<file path="config.mk">
export PLATFORM = asap7
export DESIGN_NAME = axilite_regbank
export DESIGN_NICKNAME = d
export VERILOG_FILES = /design/src/rtl/axilite_regbank.sv
export SDC_FILE = /design/constraint.sdc
export NUM_CORES = 1
export LEC_CHECK = 0
export BUFFER_PORTS_ARGS = -buffer_cell BUFx2_ASAP7_75t_R
export CAP_MARGIN = 20
export CORE_UTILIZATION = 60
export CORNER = BC
export DETAILED_ROUTE_END_ITERATION = 12
export GPL_TIMING_DRIVEN = 0
export HOLD_SLACK_MARGIN = 6.0
export PLACE_DENSITY = 0.89
export SYNTH_ARGS = -nofsm -noshare
export SYNTH_HDL_FRONTEND = slang
export SYNTH_SLANG_ARGS = --single-unit
export TNS_END_PERCENT = 5
</file>
<file path="constraint.sdc">
# times in ps, capacitances in fF
create_clock -name aclk -period 610 [get_ports aclk]
set_input_delay 61 -clock aclk [delete_from_list [all_inputs] [get_ports aclk]]
set_output_delay 61 -clock aclk [all_outputs]
set_load 1 [all_outputs]
</file>
<file path="src/rtl/axilite_regbank.sv">
// axilite_regbank: AXI4-Lite slave exposing NUM_REGS read/write registers.
//
// Parameters:
//   ADDR_WIDTH - AXI address width
//   DATA_WIDTH - data width (32 or 64)
//   NUM_REGS   - number of registers (2..256)
//   DATA_RESET - reset value of every register
//   ID_WIDTH   - transaction ID width
//
// Ports:
//   aclk, aresetn                    - clock, asynchronous active-low reset
//   awaddr/awvalid/awready/awid      - write address channel
//   wdata/wstrb/wvalid/wready        - write data channel
//   bresp/bvalid/bready/bid          - write response channel
//   araddr/arvalid/arready/arid      - read address channel
//   rdata/rresp/rvalid/rready/rid    - read data channel
//   reg_q                            - all registers, reg i at [i*DATA_WIDTH +: DATA_WIDTH]
//   reg_wr                           - one-cycle pulse per register on a committed write
//
// Build option:
//   AXILITE_REGBANK_DECERR_EN - when defined, out-of-range accesses answer
//   DECERR; otherwise they answer OKAY (writes dropped, reads return 0).
module axilite_regbank #(
  parameter int unsigned           ADDR_WIDTH = 32,
  parameter int unsigned           DATA_WIDTH = 32,
  parameter int unsigned           NUM_REGS   = 8,
  parameter logic [DATA_WIDTH-1:0] DATA_RESET = '0,
  parameter int unsigned           ID_WIDTH   = 4
) (
  input  logic                           aclk,
  input  logic                           aresetn,
  input  logic [ADDR_WIDTH-1:0]          awaddr,
  input  logic                           awvalid,
  output logic                           awready,
  input  logic [ID_WIDTH-1:0]            awid,
  input  logic [DATA_WIDTH-1:0]          wdata,
  input  logic [DATA_WIDTH/8-1:0]        wstrb,
  input  logic                           wvalid,
  output logic                           wready,
  output logic [1:0]                     bresp,
  output logic                           bvalid,
  input  logic                           bready,
  output logic [ID_WIDTH-1:0]            bid,
  input  logic [ADDR_WIDTH-1:0]          araddr,
  input  logic                           arvalid,
  output logic                           arready,
  input  logic [ID_WIDTH-1:0]            arid,
  output logic [DATA_WIDTH-1:0]          rdata,
  output logic [1:0]                     rresp,
  output logic                           rvalid,
  input  logic                           rready,
  output logic [ID_WIDTH-1:0]            rid,
  output logic [NUM_REGS*DATA_WIDTH-1:0] reg_q,
  output logic [NUM_REGS-1:0]            reg_wr
);

  localparam int unsigned STRB_W = DATA_WIDTH / 8;
  localparam int unsigned LSB    = $clog2(STRB_W);
  localparam int unsigned IDX_W  = $clog2(NUM_REGS);
  localparam int unsigned HI_SH  = LSB + IDX_W;

  localparam logic [1:0] RESP_OKAY = 2'b00;
`ifdef AXILITE_REGBANK_DECERR_EN
  localparam logic [1:0] RESP_OOR  = 2'b11;
`else
  localparam logic [1:0] RESP_OOR  = 2'b00;
`endif

  typedef enum logic {W_IDLE, W_RESP} wstate_e;
  typedef enum logic {R_IDLE, R_RESP} rstate_e;

  function automatic logic [IDX_W-1:0] addr_idx(input logic [ADDR_WIDTH-1:0] a);
    return a[LSB +: IDX_W];
  endfunction

  // Out of range: index past the last register, or any bit above the index field set.
  function automatic logic addr_oor(input logic [ADDR_WIDTH-1:0] a);
    logic [ADDR_WIDTH-1:0] hi;
    hi = a >> HI_SH;
    return (32'(addr_idx(a)) >= NUM_REGS) || (hi != '0);
  endfunction

  // Ready outputs stay low until the first clock edge after reset release.
  logic                  rdy_en_q, rdy_en_d;

  wstate_e               wstate_q, wstate_d;
  logic                  aw_got_q, aw_got_d;
  logic                  w_got_q, w_got_d;
  logic [IDX_W-1:0]      aw_idx_q, aw_idx_d;
  logic                  aw_oor_q, aw_oor_d;
  logic [ID_WIDTH-1:0]   awid_q, awid_d;
  logic [DATA_WIDTH-1:0] wdata_q, wdata_d;
  logic [STRB_W-1:0]     wstrb_q, wstrb_d;
  logic                  bvalid_q, bvalid_d;
  logic [1:0]            bresp_q, bresp_d;
  logic [ID_WIDTH-1:0]   bid_q, bid_d;
  logic [NUM_REGS-1:0]   reg_wr_q, reg_wr_d;
  logic [DATA_WIDTH-1:0] regs_q [NUM_REGS];
  logic [DATA_WIDTH-1:0] regs_d [NUM_REGS];

  rstate_e               rstate_q, rstate_d;
  logic                  rvalid_q, rvalid_d;
  logic [1:0]            rresp_q, rresp_d;
  logic [ID_WIDTH-1:0]   rid_q, rid_d;
  logic [DATA_WIDTH-1:0] rdata_q, rdata_d;

  assign awready = rdy_en_q && (wstate_q == W_IDLE) && !aw_got_q;
  assign wready  = rdy_en_q && (wstate_q == W_IDLE) && !w_got_q;
  assign arready = rdy_en_q && (rstate_q == R_IDLE);
  assign bvalid  = bvalid_q;
  assign bresp   = bresp_q;
  assign bid     = bid_q;
  assign rvalid  = rvalid_q;
  assign rresp   = rresp_q;
  assign rid     = rid_q;
  assign rdata   = rdata_q;
  assign reg_wr  = reg_wr_q;

  always_comb begin
    reg_q = '0;
    for (int unsigned i = 0; i < NUM_REGS; i++) begin
      reg_q[i*DATA_WIDTH +: DATA_WIDTH] = regs_q[i];
    end
  end

  // Write path: AW and W are latched independently; the commit happens one
  // cycle after both are held, which also raises bvalid.
  always_comb begin
    rdy_en_d = 1'b1;
    wstate_d = wstate_q;
    aw_got_d = aw_got_q;
    w_got_d  = w_got_q;
    aw_idx_d = aw_idx_q;
    aw_oor_d = aw_oor_q;
    awid_d   = awid_q;
    wdata_d  = wdata_q;
    wstrb_d  = wstrb_q;
    bvalid_d = bvalid_q;
    bresp_d  = bresp_q;
    bid_d    = bid_q;
    reg_wr_d = '0;
    for (int unsigned i = 0; i < NUM_REGS; i++) begin
      regs_d[i] = regs_q[i];
    end

    case (wstate_q)
      W_IDLE: begin
        if (aw_got_q && w_got_q) begin
          if (!aw_oor_q) begin
            for (int unsigned i = 0; i < NUM_REGS; i++) begin
              if (aw_idx_q == IDX_W'(i)) begin
                reg_wr_d[i] = 1'b1;
                for (int unsigned b = 0; b < STRB_W; b++) begin
                  if (wstrb_q[b]) begin
                    regs_d[i][b*8 +: 8] = wdata_q[b*8 +: 8];
                  end
                end
              end
            end
          end
          bresp_d  = aw_oor_q ? RESP_OOR : RESP_OKAY;
          bid_d    = awid_q;
          bvalid_d = 1'b1;
          aw_got_d = 1'b0;
          w_got_d  = 1'b0;
          wstate_d = W_RESP;
        end else begin
          if (awvalid && awready) begin
            aw_got_d = 1'b1;
            aw_idx_d = addr_idx(awaddr);
            aw_oor_d = addr_oor(awaddr);
            awid_d   = awid;
          end
          if (wvalid && wready) begin
            w_got_d = 1'b1;
            wdata_d = wdata;
            wstrb_d = wstrb;
          end
        end
      end
      W_RESP: begin
        if (bready) begin
          bvalid_d = 1'b0;
          wstate_d = W_IDLE;
        end
      end
      default: wstate_d = W_IDLE;
    endcase
  end

  // Read path samples regs_q at the AR handshake, so a commit on the same
  // edge is not yet visible to the read.
  always_comb begin
    rstate_d = rstate_q;
    rvalid_d = rvalid_q;
    rresp_d  = rresp_q;
    rid_d    = rid_q;
    rdata_d  = rdata_q;

    case (rstate_q)
      R_IDLE: begin
        if (arvalid && arready) begin
          rvalid_d = 1'b1;
          rid_d    = arid;
          rdata_d  = '0;
          if (addr_oor(araddr)) begin
            rresp_d = RESP_OOR;
          end else begin
            rresp_d = RESP_OKAY;
            for (int unsigned i = 0; i < NUM_REGS; i++) begin
              if (addr_idx(araddr) == IDX_W'(i)) begin
                rdata_d = regs_q[i];
              end
            end
          end
          rstate_d = R_RESP;
        end
      end
      R_RESP: begin
        if (rready) begin
          rvalid_d = 1'b0;
          rstate_d = R_IDLE;
        end
      end
      default: rstate_d = R_IDLE;
    endcase
  end

  always_ff @(posedge aclk or negedge aresetn) begin
    if (!aresetn) begin
      rdy_en_q <= 1'b0;
      wstate_q <= W_IDLE;
      aw_got_q <= 1'b0;
      w_got_q  <= 1'b0;
      aw_idx_q <= '0;
      aw_oor_q <= 1'b0;
      awid_q   <= '0;
      wdata_q  <= '0;
      wstrb_q  <= '0;
      bvalid_q <= 1'b0;
      bresp_q  <= '0;
      bid_q    <= '0;
      reg_wr_q <= '0;
      for (int unsigned i = 0; i < NUM_REGS; i++) begin
        regs_q[i] <= DATA_RESET;
      end
      rstate_q <= R_IDLE;
      rvalid_q <= 1'b0;
      rresp_q  <= '0;
      rid_q    <= '0;
      rdata_q  <= '0;
    end else begin
      rdy_en_q <= rdy_en_d;
      wstate_q <= wstate_d;
      aw_got_q <= aw_got_d;
      w_got_q  <= w_got_d;
      aw_idx_q <= aw_idx_d;
      aw_oor_q <= aw_oor_d;
      awid_q   <= awid_d;
      wdata_q  <= wdata_d;
      wstrb_q  <= wstrb_d;
      bvalid_q <= bvalid_d;
      bresp_q  <= bresp_d;
      bid_q    <= bid_d;
      reg_wr_q <= reg_wr_d;
      for (int unsigned i = 0; i < NUM_REGS; i++) begin
        regs_q[i] <= regs_d[i];
      end
      rstate_q <= rstate_d;
      rvalid_q <= rvalid_d;
      rresp_q  <= rresp_d;
      rid_q    <= rid_d;
      rdata_q  <= rdata_d;
    end
  end

endmodule

</file>
==> impl_metrics.toml, run 1 <==
[status]
status = "complete, no violations"

[cts]
hold_buffers = 51
cts_tree = "done"
postCtsSetupBuffers = 0
cts_resized = 0
clkSlewWorstSetupHoldPaths_ps = 12
htreeDepth = 2
clk_latency_ps = 76
root_buffer = "BUFx4"
cts_made_buffers = 40
clockBufferDepth = 3
clkSinkCount = 355

[detailed_routing]
dr.max_layer_used = "M7"
ant_nets = 0
wl_m3_um = 3903
wl_m2_um = 2057
drc = 0
via_count = 21489
firstDrtPassIters = 4
initialDrtViolationCount = 521
m4_length_um = 1543
wl_per_cell_um = 2.752
vias_per_cell = 7.449
finalWirelength_um = 7940

[floorplanning]
fp-row-count = 76
core_um2 = 425.5
die_w_um = 22.78
ios = 428
start_util_pct = 60.90
die-area_um2 = 519.0
die_h_um = 22.78

[sta]
drv_slew = 0
grt_setup_unrepaired = "no"
fin_skew_ps = 4.922
hold_violations = 0
tightest_slew_ps = 278.6
min_period_over_period_pct = 42.72
worst_slack_ps = 349.4
slew_headroom_pct = 12.93
fmax_ghz = 3.837
setup_viol_count_final = 0
setup_tns_ps = 0
fin_crit_ps = 260.6

[synthesis]
synthCells = 1834
yosysTopAreaCellShare_pct = 51.93
synth_cell_type_count = 30
synth_area_um2 = 259.1
postSynth.asyncResetShare_pct = 100.0
yosys_warnings = 1
synth.area.top_cells = "DFFASRHQNx1 (52%), OA21x2 (12%), NAND2x1 (11%)"
synth_common_cells = "DFFASRHQNx1 (355), INVx1 (333), NAND2x1 (322)"
ys.flop_type = "DFFASRHQNx1"
syn_area_per_cell_um2 = 0.1413
yosysMostFrequentCell = "DFFASRHQNx1"
synth_seq_cells = 355
yosysTopAreaCell = "DFFASRHQNx1"
yosysSeqAreaShare_pct = 51.93

[layout]
area_growth_pct = 25.32
stdcell_count = 2885
fin_nets = 2824
diodes = 0
final_layout_size_suffix_gt1_share_pct = 40.32

[power_and_ir_drop]
p_clk_share_pct = 22.6
p_per_area_nw_per_um2 = 9751
leakagePower_uw = 0.1777
pwr-share-comb_pct = 40.4
p_seq_share_pct = 37.1
swShare_pct = 36.19
p_int_uw = 2020
power_switching_uw = 1146
peakVddDrop_mv = 3.498

[worst_setup_path]
reg2regPathDepth = 7
r2r_setup_slack_ps = 368
startpoint = "rdy_en_q"
worst_ep_required_time_ps = 549
worstSetupEndpoint = "awready"
regToRegStartpoint = "aw_got_q"
cp-start-kind = "register"
regToRegEndpoint = "reg_q[237]"
worstSetupPathType = "register to primary output"
cp_max_fo = 9
cp-end-kind = "primary output"
arrival_ps = 200

[global_routing]
first_global_vias = 19612
grt.total_usage_pct = 18.11
gr-total-overflow = 0
grt_pass1_wl_um = 11350
grt_max_degree = 113

[place]
post-place-ws_ps = 356.7
placed_cells = 2762
portBuffers = 415
place_congestion = 0.6105
dp_hpwl_um = 5793

[min_path]
min_path_type = "input port to register"

[flow_run]
maxCapViolCount = 0
[metrics by stage]
stage               hold WS (ps)  cell area (um2)  util [%]  total power (uW)
CTS                        6.204            324.3     76.22              3144
global route               5.941            324.8     76.32              3242
floorplan                  38.12            274.8         -              2023
detailed placement         40.21            310.7     73.01              2438
finish                     9.870            324.8     76.32              3167
global placement           39.34            309.5     72.74              2423
[cell usage in the layout (no fill, tap or decap), types with 7 or more instances in the layout]
| master | Yosys | layout |
|---|---|---|
| BUFx2 | 77 | 562 |
| TIEHIx1 | 1 | 356 |
| DFFASRHQNx1 | 355 | 355 |
| INVx1 | 333 | 333 |
| NAND2x1 | 322 | 322 |
| OA21x2 | 301 | 301 |
| BUFx3 | 78 | 78 |
| AO21x1 | 74 | 74 |
| BUFx8 | 0 | 45 |
| AND3x1 | 42 | 42 |
| NOR2x1 | 38 | 38 |
| OR3x1 | 37 | 37 |
| AO32x2 | 31 | 31 |
| OA211x2 | 30 | 30 |
| OAI22x1 | 25 | 25 |
| AO32x1 | 17 | 17 |
| AND2x2 | 15 | 15 |
| OR4x1 | 10 | 10 |
| AO222x2 | 9 | 9 |
| OAI21x1 | 9 | 9 |
| OA222x2 | 7 | 7 |
[how the worst min path moves through the flow]
stage	slack, ps	to	cells past startpoint	startpoint
3_3_place_gp	39	bid[3]	1	bid[3]
6_report	10	wdata_q[8]	3	wdata[8]
5_1_grt	6	wdata_q[19]	3	wdata[19]
4_1_cts	6	rid[2]	3	arid[2]
3_5_place_dp	40	bid[3]	1	bid[3]
2_1_floorplan	38	bid[3]	1	bid[3]
[registers in the layout (all words and copies together), names as in the netlist, 3 cells and up]
name      flops
reg_q       256
rdata        32
wdata_q      32
reg_wr        8
awid_q        4
bid           4
rid           4
wstrb_q       4
aw_idx_q      3
[kinds of logic after synthesis]
family	after synthesis	share of synthesized area [%]
buffers and inverters	499	10.89
and+or+nand+nor	474	16.17
DFF	355	51.93
other	2	0.03376
AOI/OAI and AO/OA	504	20.97
[critical path, cell delays in order (launching register included)]
cell and delay, ps:
DFFASRHQNx1 45, INVx1 17, AND3x1 20, BUFx2 24, BUFx2 18
[per-layer routing]
| metal | vias to the layer above | GRT usage, % |
|---|---|---|
| M6 | 4 | 0 |
| M5 | 4 | 5.580 |
| M7 | - | 0.1316 |
| M4 | 394 | 6.855 |
| M2 | 11355 | 39.01 |
| M1 | 7239 | - |
| M3 | 2493 | 37.76 |
[power by group through the flow]
stage / Combinational, uW / Sequential (uW) / Clock, uW
2_1_floorplan: 853 / 1170 / 0
3_3_place_gp: 1230 / 1190 / 0
3_5_place_dp: 1250 / 1190 / 0
4_1_cts: 1270 / 1170 / 707
5_1_grt: 1320 / 1180 / 735
6_report: 1280 / 1170 / 714
[final cells by class]
cell class,instances,area (um2)
flip-flops and latches,355,134.6
fillers,2005,100.7
multi-input cells,978,96.26
repair buffers,475,35.59
tie cells,360,15.75
inverters,336,14.74
plain buffers,163,13.49
clock buffers,66,9.929
well taps,152,4.432
(Power assumes the default switching activity.)
==> run 2: changes to the inputs <==
- CORE_UTILIZATION: 60 -> 56
- PLACE_DENSITY: 0.89 -> 0.84
- clock period: 610 -> 240 ps (I/O delays scaled with it)
==> run 2 against run 1 <==
Against the previous run: the flow now finishes with violations (max-slew violations, negative setup slack); wire length is 2.9% higher; clock-buffer cell count is 40 lower; worst setup slack worse by 360 ps; design area is 2.8% higher; critical path type is now input port to async pin; largest cell class unchanged; largest power group unchanged.
==> impl_metrics.toml, run 2 (synthesis gave the netlist of run 1 again) <==
[floorplanning]
die-area_um2 = 552.8
core_um2 = 457.3
start_util_pct = 56.67
ios = 428
die_w_um = 23.51
fp-row-count = 79
die_h_um = 23.51

[flow_run]
maxCapViolCount = 0

[layout]
layout_commonest_cell = "BUFx2"
multi_input_area_um2 = 96.26
largest_reg_flops = 256
fin_nets = 2955
final_layout_size_suffix_gt1_share_pct = 42.81
area_growth_pct = 28.82
ff_latch_area_um2 = 134.6
final_cell_mix = "BUFx2 (704), TIEHIx1 (356), DFFASRHQNx1 (355)"
diodes = 0
fillerInstances = 2244

[detailed_routing]
ant_nets = 0
via_count = 22194
vias_per_cell = 7.373
wl_per_cell_um = 2.715
finalWirelength_um = 8171
wl_m2_um = 2282
firstDrtPassIters = 4
m4_length_um = 1429
wl_m3_um = 4023
initialDrtViolationCount = 489
drc = 0

[cts]
clkSinkCount = 355
postCtsSetupBuffers = 0
clkSlewWorstSetupHoldPaths_ps = 18
cts_made_buffers = 19
htreeDepth = 1
cts_tree = "done"
root_buffer = "BUFx8"
clk_latency_ps = 72
clockBufferDepth = 3

[worst_setup_path]
cp_max_fo = 110
regToRegEndpoint = "reg_q[151]"
arrival_ps = 340
cp_common_cell = "BUFx2"
r2r_setup_slack_ps = -1
cpPeakStageDelay_ps = 41
cp-end-kind = "async pin"
cp_slowest_cell = "BUFx24"
path_cells = "BUFx2, BUFx2, BUFx2, BUFx2, BUFx8, BUFx16f, BUFx24, BUFx24"
regToRegStartpoint = "aw_got_q"
worst_ep_required_time_ps = 330
worstSetupPathType = "input port to async pin"
cp-start-kind = "input port"
reg2regPathDepth = 7

[power_and_ir_drop]
leakagePower_uw = 0.1835
swShare_pct = 37.27
peakVddDrop_mv = 12.76
p_int_uw = 5026
p_per_area_nw_per_um2 = 24000
power_switching_uw = 2987
power_uw = 8013
p_clk_share_pct = 19.6
pwr-share-comb_pct = 43.3
p_seq_share_pct = 37.1

[global_routing]
grt.total_usage_pct = 17.19
grt_max_degree = 124
first_global_vias = 19872
gr-total-overflow = 0
grt_pass1_wl_um = 11720

[sta]
drv_slew = 31
hold_violations = 0
fin_hold_ws_ps = 8.366
slew_headroom_pct = -7.658
fin_crit_ps = 249.8
grt_setup_unrepaired = "yes"
fmax_ghz = 4.004
worst_slack_ps = -9.760
fin_skew_ps = 8.554
tightest_slew_ps = 344.5
setup_viol_count_final = 34
min_period_over_period_pct = 104.1

[status]
violations = "max-slew violations, negative setup slack"
status = "complete, but fails checks"

[place]
portBuffers = 415
place_congestion = 0.6247
dp_hpwl_um = 5838

[min_path]
min_path_type = "input port to async pin"
-- run 2: cell types whose count changed in the layout (fill, tap and decap cells not counted), moves of 5 or more --
cell     delta
BUFx8      -41
BUFx16f    +16
BUFx4       -5
INVx4       +5
BUFx2     +142
-- run 2: repair_timing --
action / in CTS / in global routing
hold buffers: 205 / 4
hold endpoints to repair: 189 / 62
setup endpoints to repair: 0 / 92
gates resized for setup: 0 / 1
-- run 2: final cells by class --
cell class | count | share of cell area, %
multi-input combinational | 978 | 28.83
sequential | 355 | 40.31
tie | 360 | 4.717
inverter | 336 | 4.416
clock inverter | 7 | 0.2577
tap | 158 | 1.380
clock buffer | 26 | 1.944
buffer | 163 | 4.049
timing repair buffer | 627 | 14.09
-- run 2: worst max-delay path by stage --
stage                         from    endpoint  slack, ps  depth (start not counted)
after floorplan           aw_got_q  reg_q[130]         36                          7
after global placement     aresetn  reg_q[107]       -243                          1
after detailed placement  aw_got_q  reg_q[235]         10                          7
after CTS                 aw_got_q  reg_q[151]          7                          7
after global routing      aw_got_q  reg_q[151]         -3                          7
final                      aresetn    rdata[7]        -10                          8
-- run 2: routing by layer --
metal / up-vias / share of wire (%) / track usage (%)
M7: - / 0 / 0
M6: 0 / 0 / 0
M5: 2 / 5.3 / 5.210
M4: 409 / 17 / 5.944
M3: 2375 / 49 / 36.04
M2: 11919 / 28 / 37.45
M1: 7489 / - / -
-- run 2: stage by stage --
stage	setup WS (ps)	TNS, ps	area (um2)	cells	utilization [%]
floorplan	36.34	0	274.8	2192	-
global placement	-243.4	-75968	309.7	2765	67.72
detailed placement	10.02	0	310.8	2768	67.98
CTS	6.730	0	333.1	3006	72.85
global route	-2.909	-13.39	333.8	3010	73.00
finish	-9.760	-161.5	333.8	3010	73.00
-- run 2: critical path, delay by kind of cell --
kind,cells,cell delay (ps)
buffers and inverters,8,157
-- run 2: power groups by stage --
stage | clock [uW] | sequential [uW] | combinational [uW]
6_report | 1570 | 2980 | 3470
3_5_place_dp | 0 | 3010 | 3190
5_1_grt | 1610 | 3000 | 3590
4_1_cts | 1550 | 2970 | 3420
3_3_place_gp | 0 | 3020 | 3140
2_1_floorplan | 0 | 2970 | 2170
